<file path="src/rtl/sine_nco_ctrl.sv">
// Phase-accumulator NCO controller: fixed-tone or linear-sweep tuning,
// drives the phase/enable of an external sine LUT and tracks its read latency.
module sine_nco_ctrl #(
  parameter int ACC_WIDTH   = 24,
  parameter int PHASE_WIDTH = 11,
  parameter int LUT_LATENCY = 2
) (
  input  logic                   i_clk,
  input  logic                   i_rst,
  input  logic                   i_en,
  input  logic [ACC_WIDTH-1:0]   i_ftw,
  input  logic                   i_ftw_valid,
  output logic                   o_ftw_ready,
  input  logic [ACC_WIDTH-1:0]   i_ftw_stop,
  input  logic [ACC_WIDTH-1:0]   i_step,
  input  logic                   i_sweep,
  input  logic                   i_start,
  input  logic                   i_stop,
  output logic [PHASE_WIDTH-1:0] o_phase,
  output logic                   o_lut_en,
  output logic                   o_valid,
  output logic                   o_busy,
  output logic                   o_sweep_done
);

  typedef enum logic [1:0] {
    ST_IDLE  = 2'd0,
    ST_RUN   = 2'd1,
    ST_SWEEP = 2'd2
  } state_t;

  state_t                 r_state;
  state_t                 w_state_nxt;
  logic [ACC_WIDTH-1:0]   r_acc;
  logic [ACC_WIDTH-1:0]   r_freq;
  logic [ACC_WIDTH-1:0]   r_ftw;
  logic [ACC_WIDTH-1:0]   r_stop;
  logic [ACC_WIDTH-1:0]   r_step;
  logic [ACC_WIDTH-1:0]   w_acc_nxt;
  logic [ACC_WIDTH-1:0]   w_freq_nxt;
  logic [ACC_WIDTH:0]     w_sum;
  logic                   w_load;
  logic                   w_start;
  logic                   w_done;
  logic [PHASE_WIDTH-1:0] r_phase;
  logic                   r_lut_en;
  logic                   r_sweep_done;
  logic                   r_busy;
  logic                   r_ftw_ready;
  logic [LUT_LATENCY-1:0] r_vpipe;

  // Next-state, accumulator and frequency decisions; stop overrides everything.
  always_comb begin
    w_state_nxt = r_state;
    w_acc_nxt   = r_acc;
    w_freq_nxt  = r_freq;
    w_start     = 1'b0;
    w_done      = 1'b0;
    w_load      = i_ftw_valid & r_ftw_ready;
    // Extra bit keeps the carry so an overflowing sweep still saturates.
    w_sum       = {1'b0, r_freq} + {1'b0, r_step};
    case (r_state)
      ST_IDLE: begin
        if (i_start && !i_stop) begin
          w_start     = 1'b1;
          w_state_nxt = i_sweep ? ST_SWEEP : ST_RUN;
          w_acc_nxt   = '0;
          w_freq_nxt  = i_ftw_valid ? i_ftw : r_ftw;
        end else begin
          w_state_nxt = ST_IDLE;
        end
      end
      ST_RUN: begin
        if (i_stop) begin
          w_state_nxt = ST_IDLE;
          w_acc_nxt   = '0;
          w_freq_nxt  = '0;
        end else begin
          if (i_en) begin
            w_acc_nxt = r_acc + r_freq;
          end else begin
            w_acc_nxt = r_acc;
          end
          if (w_load) begin
            w_freq_nxt = i_ftw;
          end else begin
            w_freq_nxt = r_freq;
          end
        end
      end
      ST_SWEEP: begin
        if (i_stop) begin
          w_state_nxt = ST_IDLE;
          w_acc_nxt   = '0;
          w_freq_nxt  = '0;
        end else if (i_en) begin
          w_acc_nxt = r_acc + r_freq;
          if (w_sum >= {1'b0, r_stop}) begin
            w_freq_nxt  = r_stop;
            w_done      = 1'b1;
            w_state_nxt = ST_RUN;
          end else begin
            w_freq_nxt = w_sum[ACC_WIDTH-1:0];
          end
        end else begin
          w_state_nxt = ST_SWEEP;
        end
      end
      default: begin
        w_state_nxt = ST_IDLE;
        w_acc_nxt   = '0;
        w_freq_nxt  = '0;
      end
    endcase
  end

  // State register and tuning/sweep working registers.
  always_ff @(posedge i_clk or posedge i_rst) begin
    if (i_rst) begin
      r_state <= ST_IDLE;
      r_acc   <= '0;
      r_freq  <= '0;
      r_ftw   <= '0;
      r_stop  <= '0;
      r_step  <= '0;
    end else begin
      r_state <= w_state_nxt;
      r_acc   <= w_acc_nxt;
      r_freq  <= w_freq_nxt;
      if (w_load) begin
        r_ftw <= i_ftw;
      end
      if (w_start) begin
        r_stop <= i_ftw_stop;
        r_step <= i_step;
      end
    end
  end

  // Registered outputs; busy/ready follow the state they are about to describe.
  always_ff @(posedge i_clk or posedge i_rst) begin
    if (i_rst) begin
      r_phase      <= '0;
      r_lut_en     <= 1'b0;
      r_sweep_done <= 1'b0;
      r_busy       <= 1'b0;
      r_ftw_ready  <= 1'b1;
    end else begin
      r_phase      <= w_acc_nxt[ACC_WIDTH-1 -: PHASE_WIDTH];
      r_lut_en     <= i_en & (r_state != ST_IDLE);
      r_sweep_done <= w_done;
      r_busy       <= (w_state_nxt != ST_IDLE);
      r_ftw_ready  <= (w_state_nxt != ST_SWEEP);
    end
  end

  // LUT latency tracker; keeps shifting after a stop so issued reads drain.
  always_ff @(posedge i_clk or posedge i_rst) begin
    if (i_rst) begin
      r_vpipe <= '0;
    end else begin
      r_vpipe[0] <= r_lut_en;
      for (int k = 1; k < LUT_LATENCY; k++) begin
        r_vpipe[k] <= r_vpipe[k-1];
      end
    end
  end

  assign o_phase      = r_phase;
  assign o_lut_en     = r_lut_en;
  assign o_valid      = r_vpipe[LUT_LATENCY-1];
  assign o_busy       = r_busy;
  assign o_sweep_done = r_sweep_done;
  assign o_ftw_ready  = r_ftw_ready;

endmodule

</file>
<file path="config.mk">
export PLATFORM = asap7
export DESIGN_NAME = sine_nco_ctrl
export DESIGN_NICKNAME = d
export VERILOG_FILES = /design/src/rtl/sine_nco_ctrl.sv
export SDC_FILE = /design/constraint.sdc
export NUM_CORES = 1
export LEC_CHECK = 0
export BUFFER_PORTS_ARGS = -buffer_cell BUFx2_ASAP7_75t_R
export CAP_MARGIN = 20
export CELL_PAD_IN_SITES_DETAIL_PLACEMENT = 0
export CELL_PAD_IN_SITES_GLOBAL_PLACEMENT = 1
export CORE_MARGIN = 1
export CORE_UTILIZATION = 53
export CORNER = BC
export DETAILED_ROUTE_END_ITERATION = 8
export PLACE_DENSITY = 0.86
export SLEW_MARGIN = 20
export SYNTH_ARGS = -nofsm -noshare
export SYNTH_HDL_FRONTEND = slang
export SYNTH_SLANG_ARGS = --single-unit
</file>
<file path="constraint.sdc">
# times in ps, capacitances in fF
create_clock -name i_clk -period 660 [get_ports i_clk]
set_clock_uncertainty 20 [all_clocks]
set_input_delay 66 -clock i_clk [delete_from_list [all_inputs] [get_ports i_clk]]
set_output_delay 66 -clock i_clk [all_outputs]
set_load 5 [all_outputs]
</file>
---- After elaboration in Yosys (flattened, before gate mapping) ----
Cells that the tools add are included.
operators by class
  $add $sub $neg .......................... 2
  $lt $le $gt $ge ......................... 1
  eq/ne operators ......................... 7
  multiplexer cells ....................... 25
  bitwise logic cells ..................... 2
  reduce and logical (&&, ||, !) cells .... 8
operator list
  kind                                                                    count
  24-bit two-way mux                                                      10
  24-bit case mux with 3 select lines                                     1
  24-bit case mux with 2 select lines                                     1
  24-bit by 24-bit adder with 25-bit output                               1
  25-bit by 24-bit >= comparator with 1-bit output                        1
  24-bit adder                                                            1
  2-bit two-way mux                                                       6
  1-bit two-way mux                                                       6
  3-bit != test (second input constant)                                   2
  2-bit case mux with 3 select lines                                      1
  2-bit != test (second input constant)                                   2
  2-bit nonzero test                                                      2
  3-bit by 1-bit != test with 1-bit output (second input constant)        1
  3-bit AND reduction                                                     1
  1-bit bitwise AND                                                       2
  2-bit by 1-bit equality test with 1-bit output (second input constant)  1
  2-bit equality test (second input constant)                             1
  2-bit logical NOT                                                       1
  2-bit AND reduction                                                     1
  2-bit OR reduction                                                      1
  1-bit logical AND                                                       1
  1-bit logical NOT                                                       1
word-level totals
  register bits ........................... 128
  input bits .............................. 79
  word-level logic and storage cells ...... 57

---- Logic depth before layout (Yosys ltp) ----
Gate-level depths: netlist (run 1).
  depth after elaboration ................. 7
  gate-level depth with buffers ........... 17

---- Worst setup path before layout (run 1) ----
Ideal clock, no wire load.
  path kind ............................... register to register
  start ................................... register r_freq[1]
  end ..................................... register r_freq[1]
  library setup time ...................... 5.7 ps
  arrival ................................. 403.8 ps
  required time ........................... 634.3 ps
  slack ................................... 230.5 ps
  stages on the path, launching flop included .. 17
  buffers on the path ..................... 2
  period minus slack after synthesis ...... 429.5 ps
  cell sequence ........................... DFFASRHQNx1 > INVx1 > FAx1 > OAI21x1 > AO211x2 > AND3x4 > AOI211x1 > OA21x2 > OA21x2 > XOR2x2 > XNOR2x1 > OR5x1 > OA211x2 > BUFx6f > BUFx12f > AND4x1 > AO221x2
between the ends
  longest elaborated chain between the ends .. 6
RTL lines
  what                                              RTL line  text
  start, declared                                   35        logic [ACC_WIDTH-1:0] r_freq;
  start signal, assigned                            129       r_freq <= w_freq_nxt;
  24-bit by 24-bit adder with 25-bit output (*)     61        w_sum = {1'b0, r_freq} + {1'b0, r_step};
  25-bit by 24-bit >= comparator with 1-bit output  98        if (w_sum >= {1'b0, r_stop}) begin
  24-bit two-way mux (*)                            98
  24-bit two-way mux (*)                            96        end else if (i_en) begin
  24-bit two-way mux (*)                            92        if (i_stop) begin
  24-bit case mux with 3 select lines (*)           62        case (r_state)
Mark *: on every way between the ends. The rest lies on a longest branch, timed or not. The select of a mux whose other input is x is not followed.
A chain may end at the register's enable or synchronous reset.

---- Final worst setup path (run 1) ----
  start ................................... register r_freq[0]
  end ..................................... register r_freq[5]
The elaborated chain is that of the path after synthesis.

==> results.md, run 1 <==
* Required time of the critical path at slightly below 700 ps
* Final period demand of the worst path at between 400 and 500 ps
* Die height at approximately 19 µm
* DPL Wire Length at about 2200 µm
* Result of the run: complete, no violations
* Filler Cells Inserted at roughly 1600
* Initial DRT Pass Iterations at 4
* Ys flop type: DFFASRHQNx1_ASAP7_75t_R
* Remaining global-route overflow at 0
* Most common cell after layout, fill and taps aside: BUFx2_ASAP7_75t_R
* Area leader, netlist: DFFASRHQNx1_ASAP7_75t_R
* Seq/Total Area, Yosys at between 30% and 40%
* Clock latency on the worst-skew pair at approximately 63 ps
* Maximum clock insertion buffer count at 2
* Placed Cells at approximately 1400
* Crit path cell chain: NOR2x1 -> FAx1 -> OAI21x1 -> AO211x2 -> AND3x4 -> AOI211x1 -> OA21x2 -> OA21x2 -> XOR2x2 -> XNOR2x1 -> OR5x1 -> NOR2x1 -> OR2x2 -> AO221x2
* Standard-cell row count at between 60 and 70
* Pin count of the biggest net entering global routing at 76
* Wire length of the first global-routing pass at about 4800 µm
* Warnings, synthesis at 1
* Cell leakage power at roughly 94 nW
* Initial core utilization at between 50% and 60%
* Worst setup SP type: flip-flop
* CTS clk-pin slew, worst paths at roughly 13 ps
* Drt total wl at 3010 µm
* IR Drop Worst-Case VDD at 0.00392 V
* Horizontal die dimension at approximately 19 µm
* Element type at the critical path end: flip-flop
* Total via count in the routed design at 10733
* Slowest cell on crit path: DFFASRHQNx1_ASAP7_75t_R
* Setup repair after global routing missed its margin: false
* P&R area growth vs syn at 12.3%
* Arrival time of the worst setup path at 502 ps
* Slew HR at 31.2%
* Remaining routing DRC violations at 0
* Count of final setup violators at 0
* Upper clock frequency limit at 2.11 GHz
* Count of buffering cells on the critical path with inverters included at 0
* Area fraction of the dominant cell type after synthesis at between 30% and 40%
* Flops & latches, synth at approximately 130
* Final worst-path setup slack at roughly 190 ps
* Vias per cell at 7.45
* Synthesized netlist cell count at ~1100
* Type of the setup path with the least slack: reg -> reg
* Hold violation count in the final report at 0
* Wire length per cell after detailed routing at approximately 2.1 µm
* Asr flop ratio synth at between 90% and 100%
* Power per cell area at about 15000 mW/mm²
* Area of the core region at ~280 µm²
* Fraction of final layout cells sized beyond drive strength 1 at about 43%
* Final setup TNS at 0 ps
* Highest-count cells in the layout ignoring fill and taps: BUFx2_ASAP7_75t_R (145), DFFASRHQNx1_ASAP7_75t_R (128), TIEHIx1_ASAP7_75t_R (128), OA21x2_ASAP7_75t_R (106), INVx1_ASAP7_75t_R (101)
* Sequential cell area at between 40 and 50 µm²
* Sink count of the clock tree at approximately 130
* Number of distinct library cell variants in the gate-level netlist after synthesis at 50
* Vias in the first global route at approximately 9600
* Fin crit share at between 70% and 80%
* Number of diodes added for antenna fixing at 0
* Dominant cells by area after synthesis: DFFASRHQNx1_ASAP7_75t_R (33%), OA21x2_ASAP7_75t_R (7.2%), NAND2x1_ASAP7_75t_R (5.6%)
* CTS H-Tree Depth at 4
* Drt first-iter violations at 280
* Non-filler instance count after layout at roughly 1400
* CTS root buffer: BUFx4_ASAP7_75t_R
* Average cell area after synthesis at about 0.14 µm²
* Total Nets Final at 1390
* Die Area at ~350 µm²
* Number of input and output port buffers inserted at between 90 and 100
* Dpl ws at about 190 ps
* Area of combinational cells with multiple inputs at between 80 and 90 µm²
* TritonCTS clock tree: built
* Measured slew at the worst slew-check pin at approximately 220 ps
* Maximum fanout along the worst path at 13
* Category of cells accounting for the largest share of critical-path delay: compound AO/OA/AOI/OAI gates
* Aggregate global-route resource usage at a little over a tenth
* Worst hold slack across all endpoints at 4.93 ps
* Boundary Pins at 95
* Post-synthesis instance area at 149 µm²
* CP max stage delay at around 62 ps
* Final-report max-slew violation count at 0
* Remaining number of nets flagged by the antenna check after routing at 0
* Power, Total at about 2.5 mW
* Number of buffers added by the clock tree synthesis step at 17
* Number of resized instances in the post-cts repair step at 0
* Path category of the worst min-delay check: in -> async
* Number of max-capacitance violations reported at 0
* Placer Congestion at between 0.5 and 0.6
==> power breakdown <==
group / switching, mW / internal (mW) / total (mW) / leakage (nW)
registers: 0.177 / 0.391 / 0.568 / 15.1
logic: 0.745 / 0.873 / 1.62 / 74.1
clock network: 0.132 / 0.186 / 0.319 / 4.65
total: 1.05 / 1.45 / 2.51 / 93.9
==> metrics by stage <==
stage | instance area (µm²) | util [%]
after floorplan | 155 | -
after global placement | 159 | 57.5
after detailed placement | 159 | 57.5
after CTS | 167 | 60.7
after global routing | 168 | 60.8
final | 168 | 60.8
==> worst paths after layout <==
check,from,slack [ps],end,depth (start not counted)
worst max-delay path,r_freq[0]$_DFFE_PP0P_,185,r_freq[5]$_DFFE_PP0P_,14
worst min-delay path,i_rst,5,r_vpipe[1]$_DFF_PP0_,3
worst max register to register,r_freq[0]$_DFFE_PP0P_,185,r_freq[5]$_DFFE_PP0P_,14
worst min register to register,r_vpipe[0]$_DFF_PP0_,12,r_vpipe[1]$_DFF_PP0_,1
max in group asynchronous,i_rst,476,r_acc[9]$_DFFE_PP0P_,5
min in group i_clk,i_en,5,o_lut_en$_DFF_PP0_,2
==> flip-flops by register name (all words and copies together), names as in the netlist <==
name,cells
r_stop,24
r_vpipe,2
r_state,2
r_freq,24
o_lut_en,1
r_acc,24
o_busy,1
r_ftw,24
o_ftw_ready,1
r_step,24
o_sweep_done,1
==> cell usage after synthesis, types with 8 or more instances <==
master,number
NAND2x1_ASAP7_75t_R,96
OA21x2_ASAP7_75t_R,106
AOI211x1_ASAP7_75t_R,8
OR2x2_ASAP7_75t_R,57
AND2x2_ASAP7_75t_R,47
DFFASRHQNx1_ASAP7_75t_R,128
NOR2x1_ASAP7_75t_R,26
AND3x1_ASAP7_75t_R,45
BUFx2_ASAP7_75t_R,75
OAI21x1_ASAP7_75t_R,26
AO221x1_ASAP7_75t_R,30
AND4x1_ASAP7_75t_R,12
XNOR2x2_ASAP7_75t_R,52
OA211x2_ASAP7_75t_R,14
OR3x1_ASAP7_75t_R,17
INVx1_ASAP7_75t_R,102
AO21x1_ASAP7_75t_R,74
MAJx2_ASAP7_75t_R,34
AO211x2_ASAP7_75t_R,10
XOR2x2_ASAP7_75t_R,36
OA31x2_ASAP7_75t_R,11
AO32x1_ASAP7_75t_R,11
==> cell families after synthesis <==
kind of cell,share of synthesized area [%]
xor gates and xnor gates,9.69
AOI/OAI and AO/OA,27.2
adders and majority gates,3.67
DFF,32.5
and+or+nand+nor,19.1
other,0.0293
buffers and inverters,7.72
==> worst min-delay path, delay by kind of cell <==
family | cells | cell delay (ps)
buffers and inverters | 3 | 48
==> area by class of cell <==
| cell class | count | area share (%) |
|---|---|---|
| Clock buffer | 21 | 2.50 |
| Clock inverter | 10 | 0.539 |
| Inverter | 102 | 2.68 |
| Multi-Input combinational cell | 779 | 53.2 |
| Sequential cell | 128 | 28.9 |
| Tap cell | 122 | 2.12 |
| Tie cell | 128 | 3.34 |
| Timing Repair Buffer | 150 | 6.70 |
==> per-layer routing <==
layer,vias up,routed length (µm),track usage [%]
M7,-,0,0
M6,0,0,0
M5,0,63,2.47
M4,67,297,2.59
M3,631,1390,19.7
M2,5996,1260,27.7
M1,4039,-,-
==> repair_timing <==
item                                   in CTS  in global routing
setup buffers                               0                  0
hold buffers                               50                  1
endpoints found under the hold margin      50                 11
(Power assumes the default switching activity.)
==> run 2, diff against run 1 <==
--- a/config.mk
+++ b/config.mk
@@ -10,10 +10,10 @@
 export CELL_PAD_IN_SITES_DETAIL_PLACEMENT = 0
 export CELL_PAD_IN_SITES_GLOBAL_PLACEMENT = 1
 export CORE_MARGIN = 1
-export CORE_UTILIZATION = 53
+export CORE_UTILIZATION = 49
 export CORNER = BC
 export DETAILED_ROUTE_END_ITERATION = 8
-export PLACE_DENSITY = 0.86
+export PLACE_DENSITY = 0.81
 export SLEW_MARGIN = 20
 export SYNTH_ARGS = -nofsm -noshare
 export SYNTH_HDL_FRONTEND = slang
==> constraint.sdc (replaced) <==
# times in ps, capacitances in fF
create_clock -name i_clk -period 440 [get_ports i_clk]
set_clock_uncertainty 20 [all_clocks]
set_input_delay 44 -clock i_clk [delete_from_list [all_inputs] [get_ports i_clk]]
set_output_delay 44 -clock i_clk [all_outputs]
set_load 5 [all_outputs]
==> results.md, run 2 (synthesized netlist as in run 1, its figures left out) <==
* Boundary Pins at 95 (unchanged)
* Remaining number of nets flagged by the antenna check after routing at 0 (unchanged)
* Initial core utilization at 49.7% (was 54.1%)
* Number of max-capacitance violations reported at 0 (unchanged)
* Measured slew at the worst slew-check pin at 164 ps (was 220 ps)
* Wire length of the first global-routing pass at 5190 µm (was 4790 µm)
* CTS clk-pin slew, worst paths at 14 ps (was 13 ps)
* Aggregate global-route resource usage at 10.6% (about the same)
* Pin count of the biggest net entering global routing at 62 (was 76)
* Clock latency on the worst-skew pair at 66 ps (was 63 ps)
* Result of the run: complete, no violations (unchanged)
* Vias per cell at 7.02 (was 7.45)
* IR Drop Worst-Case VDD at 0.00586 V (was 0.00392 V)
* CTS root buffer: BUFx4_ASAP7_75t_R (unchanged)
* Standard-cell row count at 64 (was 61)
* Most common cell after layout, fill and taps aside: BUFx2_ASAP7_75t_R (unchanged)
* Path category of the worst min-delay check: in -> reg (was in -> async)
* Remaining global-route overflow at 0 (unchanged)
* Required time of the critical path at 469 ps (was 687 ps)
* Slew HR at 48.9% (was 31.2%)
* Vias in the first global route at 10484 (was 9603)
* Die Area at 378 µm² (was 353 µm²)
* CTS H-Tree Depth at 4 (unchanged)
* Upper clock frequency limit at 2.29 GHz (was 2.11 GHz)
* Drt total wl at 3290 µm (was 3010 µm)
* Hold violation count in the final report at 0 (unchanged)
* Die height at 19.5 µm (was 18.8 µm)
* Number of buffers added by the clock tree synthesis step at 17 (unchanged)
* Drt first-iter violations at 289 (was 280)
* Remaining routing DRC violations at 0 (unchanged)
* TritonCTS clock tree: built (unchanged)
* Initial DRT Pass Iterations at 4 (unchanged)
* Type of the setup path with the least slack: reg -> reg (unchanged)
* Maximum clock insertion buffer count at 2 (unchanged)
* P&R area growth vs syn at 23.6% (was 12.3%)
* Final worst-path setup slack at 2.51 ps (was 185 ps)
* DPL Wire Length at 2360 µm (was 2240 µm)
* Placer Congestion at 0.572 (was 0.563)
* Highest-count cells in the layout ignoring fill and taps: BUFx2_ASAP7_75t_R (298), DFFASRHQNx1_ASAP7_75t_R (128), TIEHIx1_ASAP7_75t_R (128), OA21x2_ASAP7_75t_R (106), INVx1_ASAP7_75t_R (100) (was BUFx2_ASAP7_75t_R (145), DFFASRHQNx1_ASAP7_75t_R (128), TIEHIx1_ASAP7_75t_R (128), OA21x2_ASAP7_75t_R (106), INVx1_ASAP7_75t_R (101))
* Sink count of the clock tree at 128 (unchanged)
* Number of diodes added for antenna fixing at 0 (unchanged)
* Number of input and output port buffers inserted at 94 (unchanged)
* Final setup TNS at 0 ps (unchanged)
* Cell leakage power at 105 nW (was 93.9 nW)
* Setup repair after global routing missed its margin: true (was false)
* Worst hold slack across all endpoints at 1.26 ps (was 4.93 ps)
* Fraction of final layout cells sized beyond drive strength 1 at 51.4% (was 43.4%)
* Total via count in the routed design at 11619 (was 10733)
* Arrival time of the worst setup path at 467 ps (was 502 ps)
* Final period demand of the worst path at 437 ps (was 475 ps)
* Placed Cells at 1404 (was 1357)
* Wire length per cell after detailed routing at 1.99 µm (was 2.09 µm)
* Power per cell area at 21600 mW/mm² (was 14900 mW/mm²)
* Worst setup SP type: flip-flop (unchanged)
* Fin crit share at 99.4% (was 72.0%)
* Area of the core region at 300 µm² (was 276 µm²)
* Non-filler instance count after layout at 1654 (was 1440)
* Maximum fanout along the worst path at 4 (was 13)
* Horizontal die dimension at 19.5 µm (was 18.8 µm)
* Count of final setup violators at 0 (unchanged)
* Element type at the critical path end: flip-flop (unchanged)
* Total Nets Final at 1598 (was 1390)
* Dpl ws at 3.28 ps (was 190 ps)
* Final-report max-slew violation count at 0 (unchanged)
[run 2: worst paths after layout]
kind | cells past startpoint | end | start | slack [ps]
worst min-delay path | 5 | o_ftw_ready$_DFF_PP1_ | i_sweep | 1
max in group asynchronous | 7 | r_acc[2]$_DFFE_PP0P_ | i_rst | 293
worst max register to register | 16 | r_acc[22]$_DFFE_PP0P_ | r_freq[0]$_DFFE_PP0P_ | 3
min in group asynchronous | 6 | r_ftw[10]$_DFFE_PP0P_ | i_rst | 12
worst max-delay path | 16 | r_acc[22]$_DFFE_PP0P_ | r_freq[0]$_DFFE_PP0P_ | 3
worst min register to register | 1 | r_vpipe[1]$_DFF_PP0_ | r_vpipe[0]$_DFF_PP0_ | 12
[run 2: critical path: stages, from the launching register on]
cell and delay [ps]:
DFFASRHQNx1_ASAP7_75t_R 53, NOR2x1_ASAP7_75t_R 17, FAx1_ASAP7_75t_R 19, FAx1_ASAP7_75t_R 30, FAx1_ASAP7_75t_R 25, MAJx2_ASAP7_75t_R 27
AO211x2_ASAP7_75t_R 19, AO211x2_ASAP7_75t_R 19, AO21x1_ASAP7_75t_R 19, AO221x1_ASAP7_75t_R 26, AO221x1_ASAP7_75t_R 21, OA211x2_ASAP7_75t_R 29
MAJx2_ASAP7_75t_R 21, MAJx2_ASAP7_75t_R 20, XOR2x2_ASAP7_75t_R 26, AND3x1_ASAP7_75t_R 18, AO21x1_ASAP7_75t_R 12
[run 2: stage by stage]
stage	power [mW]	instance area, µm²	utilization [%]
after detailed placement	3.35	162	54.0
after global placement	3.34	162	54.0
after floorplan	3.13	155	-
after global routing	4.12	185	61.4
after CTS	3.91	183	60.9
final	3.98	185	61.4
[run 2: layout make-up]
cell class	instances	area (µm²)
Clock buffer	19	3.83
Clock inverter	12	1.81
Fill cell	1640	116
Inverter	102	4.51
Multi-Input combinational cell	781	89.6
Sequential cell	128	48.5
Tap cell	128	3.73
Tie cell	128	5.60
Timing Repair Buffer	356	27.0
[run 2: what timing repair did]
| action | CTS | global route |
|---|---|---|
| setup buffers | 0 | 13 |
| hold buffers | 205 | 0 |
| resized for setup | 1 | 7 |
| gates cloned | 0 | 2 |
| setup endpoints to repair | 1 | 27 |
| pin swaps | 2 | 21 |
| hold endpoints to repair | 123 | 0 |
[run 2: power breakdown]
part           switching [mW]  internal (mW)  leakage, nW
Clock                   0.213          0.266         4.60
Sequential              0.188          0.586         15.1
Combinational            1.27           1.46         85.6
Total                    1.67           2.31          105
[run 2: layer usage]
metal / GRT usage [%] / routed length, µm / part of all wire (%)
M2: 26.4 / 1380 / 42
M3: 20.2 / 1560 / 47
M4: 3.08 / 290 / 8.8
M5: 2.10 / 61 / 1.9
M6: 0 / 0 / 0
M7: 0 / 0 / 0
==> run 3, diff against run 2 <==
--- a/config.mk
+++ b/config.mk
@@ -10,10 +10,10 @@
 export CELL_PAD_IN_SITES_DETAIL_PLACEMENT = 0
 export CELL_PAD_IN_SITES_GLOBAL_PLACEMENT = 1
 export CORE_MARGIN = 1
-export CORE_UTILIZATION = 49
+export CORE_UTILIZATION = 39
 export CORNER = BC
 export DETAILED_ROUTE_END_ITERATION = 8
-export PLACE_DENSITY = 0.81
+export PLACE_DENSITY = 0.67
 export SLEW_MARGIN = 20
 export SYNTH_ARGS = -nofsm -noshare
 export SYNTH_HDL_FRONTEND = slang
==> constraint.sdc (replaced) <==
# times in ps, capacitances in fF
create_clock -name i_clk -period 440 [get_ports i_clk]
set_clock_uncertainty 20 [all_clocks]
set_input_delay 110 -clock i_clk [delete_from_list [all_inputs] [get_ports i_clk]]
set_output_delay 110 -clock i_clk [all_outputs]
set_load 5 [all_outputs]
==> results.md, run 3 (synthesized netlist as in run 1, its figures left out) <==
* Result of the run: complete, no violations (unchanged)
* Boundary Pins at 95 (unchanged)
* Total via count in the routed design at 10719 (was 11619)
* Type of the setup path with the least slack: reg -> reg (unchanged)
* Final period demand of the worst path at 435 ps (was 437 ps)
* Fin crit share at 98.9% (was 99.4%)
* R2R Path End: r_acc[22]$_DFFE_PP0P_ (unchanged)
* Final-report max-slew violation count at 0 (unchanged)
* Number of max-capacitance violations reported at 0 (unchanged)
* Placer Congestion at 0.564 (was 0.572)
* Remaining global-route overflow at 0 (unchanged)
* Standard-cell row count at 72 (was 64)
* Upper clock frequency limit at 2.30 GHz (was 2.29 GHz)
* Wire length of the first global-routing pass at 5110 µm (was 5190 µm)
* Slew HR at 44.2% (was 48.9%)
* Die height at 21.6 µm (was 19.5 µm)
* Number of diodes added for antenna fixing at 0 (unchanged)
* Non-Filler Cell Area, Final at 170 µm² (was 185 µm²)
* Required time of the critical path at 468 ps (was 469 ps)
* WL M3 at 1520 µm (was 1560 µm)
* Number of input and output port buffers inserted at 94 (unchanged)
* Vias in the first global route at 9451 (was 10484)
* Maximum fanout along the worst path at 4 (unchanged)
* Number of buffers added by the clock tree synthesis step at 17 (unchanged)
* Count of final setup violators at 0 (unchanged)
* Remaining routing DRC violations at 0 (unchanged)
* Cell leakage power at 96.8 nW (was 105 nW)
* Power per cell area at 22900 mW/mm² (was 21600 mW/mm²)
* Setup repair after global routing missed its margin: true (unchanged)
* Arrival time of the worst setup path at 464 ps (was 467 ps)
* IR Drop Worst-Case VDD at 0.00524 V (was 0.00586 V)
* Worst Reg-to-Reg Cells at 16 (unchanged)
* Measured slew at the worst slew-check pin at 178 ps (was 164 ps)
* Vias per cell at 7.29 (was 7.02)
* Setup slack of the most critical reg-to-reg path at 5 ps (was 3 ps)
* Path category of the worst min-delay check: reg -> reg (was in -> reg)
* Highest-count cells in the layout ignoring fill and taps: DFFASRHQNx1_ASAP7_75t_R (128), TIEHIx1_ASAP7_75t_R (128), OA21x2_ASAP7_75t_R (106), INVx1_ASAP7_75t_R (100) (was BUFx2_ASAP7_75t_R (298), DFFASRHQNx1_ASAP7_75t_R (128), TIEHIx1_ASAP7_75t_R (128), OA21x2_ASAP7_75t_R (106), INVx1_ASAP7_75t_R (100))
* Initial DRT Pass Iterations at 4 (unchanged)
* Final core utilization at 45.0% (was 61.4%)
* TritonCTS clock tree: built (unchanged)
* Aggregate global-route resource usage at 8.82% (was 10.6%)
* Horizontal die dimension at 21.6 µm (was 19.5 µm)
* Cell area after placement at 164 µm² (was 162 µm²)
* Hold path depth at 1 (was 5)
* Maximum clock insertion buffer count at 2 (unchanged)
* CTS root buffer: BUFx4_ASAP7_75t_R (unchanged)
* Area of the core region at 379 µm² (was 300 µm²)
* CTS H-Tree Depth at 4 (unchanged)
* Hold wc startpoint: r_vpipe[0]$_DFF_PP0_ (was i_sweep)
* Pin count of the biggest net entering global routing at 75 (was 62)
* Die Area at 465 µm² (was 378 µm²)
* DPL Wire Length at 2540 µm (was 2360 µm)
* Wire length per cell after detailed routing at 2.30 µm (was 1.99 µm)
* Post-route M2 wirelength at 1560 µm (was 1380 µm)
* Worst R2R Start: r_freq[0]$_DFFE_PP0P_ (unchanged)
* Element type at the critical path end: flip-flop (unchanged)
* Worst min-delay path endpoint: r_vpipe[1]$_DFF_PP0_ (was o_ftw_ready$_DFF_PP1_)
* Hold violation count in the final report at 0 (unchanged)
* P&R area growth vs syn at 14.2% (was 23.6%)
* Initial core utilization at 39.4% (was 49.7%)
* Fraction of final layout cells sized beyond drive strength 1 at 44.2% (was 51.4%)
* Total Nets Final at 1398 (was 1598)
* Hold_buf cts at 0 (was 205)
* Sink count of the clock tree at 128 (unchanged)
* Remaining number of nets flagged by the antenna check after routing at 0 (unchanged)
* Worst hold slack across all endpoints at 12.3 ps (was 1.26 ps)
* Amount of wire on M4 after detailed routing at 237 µm (was 290 µm)
* Worst setup SP type: flip-flop (unchanged)
* Drt total wl at 3390 µm (was 3290 µm)
* CTS clk-pin slew, worst paths at 12 ps (was 14 ps)
* Drt first-iter violations at 226 (was 289)
* Clock latency on the worst-skew pair at 65 ps (was 66 ps)
[run 3: metal layers]
metal / part of all wire [%] / GRT usage (%) / up-vias
M7: 0 / 0 / -
M6: 0 / 0 / 0
M5: 2.0 / 2.18 / 0
M4: 7.0 / 2.27 / 64
M3: 45 / 15.6 / 473
M2: 46 / 23.4 / 6117
M1: - / - / 4065
[run 3: how the worst max path moves through the flow]
stage / slack, ps / cells past startpoint / end / start
after global routing: -9 / 16 / r_acc[22]$_DFFE_PP0P_ / r_freq[0]$_DFFE_PP0P_
after detailed placement: -7 / 16 / r_acc[22]$_DFFE_PP0P_ / r_freq[1]$_DFFE_PP0P_
after CTS: 0.1 / 14 / r_freq[19]$_DFFE_PP0P_ / r_freq[0]$_DFFE_PP0P_
after floorplan: 11 / 16 / r_freq[1]$_DFFE_PP0P_ / r_freq[1]$_DFFE_PP0P_
final: 5 / 16 / r_acc[22]$_DFFE_PP0P_ / r_freq[0]$_DFFE_PP0P_
after global placement: -6 / 16 / r_acc[22]$_DFFE_PP0P_ / r_freq[1]$_DFFE_PP0P_
[run 3: area by class of cell]
cell class                      count  area [µm²]
Fill cell                        1993         209
Timing Repair Buffer              156        12.7
Sequential cell                   128        48.5
Inverter                          102        4.51
Clock buffer                       19        3.62
Clock inverter                     13        1.63
Tap cell                          144        4.20
Tie cell                          128        5.60
Multi-Input combinational cell    781        89.7
[run 3: worst max-delay path, cell delays in order, from the launching register on]
cell	delay (ps)
DFFASRHQNx1_ASAP7_75t_R	53
NOR2x1_ASAP7_75t_R	16
FAx1_ASAP7_75t_R	19
FAx1_ASAP7_75t_R	29
FAx1_ASAP7_75t_R	27
MAJx2_ASAP7_75t_R	27
AO211x2_ASAP7_75t_R	19
AO211x2_ASAP7_75t_R	19
AO21x1_ASAP7_75t_R	18
AO221x1_ASAP7_75t_R	24
AO221x1_ASAP7_75t_R	21
OA211x2_ASAP7_75t_R	29
MAJx2_ASAP7_75t_R	21
MAJx2_ASAP7_75t_R	20
XOR2x2_ASAP7_75t_R	26
AND3x1_ASAP7_75t_R	18
AO21x1_ASAP7_75t_R	12
[run 3: where the power goes]
group	leakage [nW]	switching [mW]	internal, mW
clock	4.34	0.212	0.248
combinational	77.4	1.27	1.42
sequential	15.1	0.176	0.586
total	96.8	1.66	2.25
[run 3: timing repair]
item,CTS,global route
cloned,0,2
endpoints found under the setup margin,8,20
gates resized for setup,1,7
setup buffers,3,9
pin swaps,6,18
[run 3: stage by stage]
| stage | cells | power, mW | TNS (ps) | setup WS [ps] |
|---|---|---|---|---|
| 6_report | 1471 | 3.91 | 0 | 4.71 |
| 3_3_place_gp | 1425 | 3.37 | -5.70 | -5.70 |
| 2_1_floorplan | 1225 | 3.13 | 0 | 10.5 |
| 4_1_cts | 1460 | 3.85 | 0 | 0.134 |
| 3_5_place_dp | 1425 | 3.37 | -7.11 | -7.11 |
| 5_1_grt | 1471 | 4.04 | -10.4 | -9.15 |
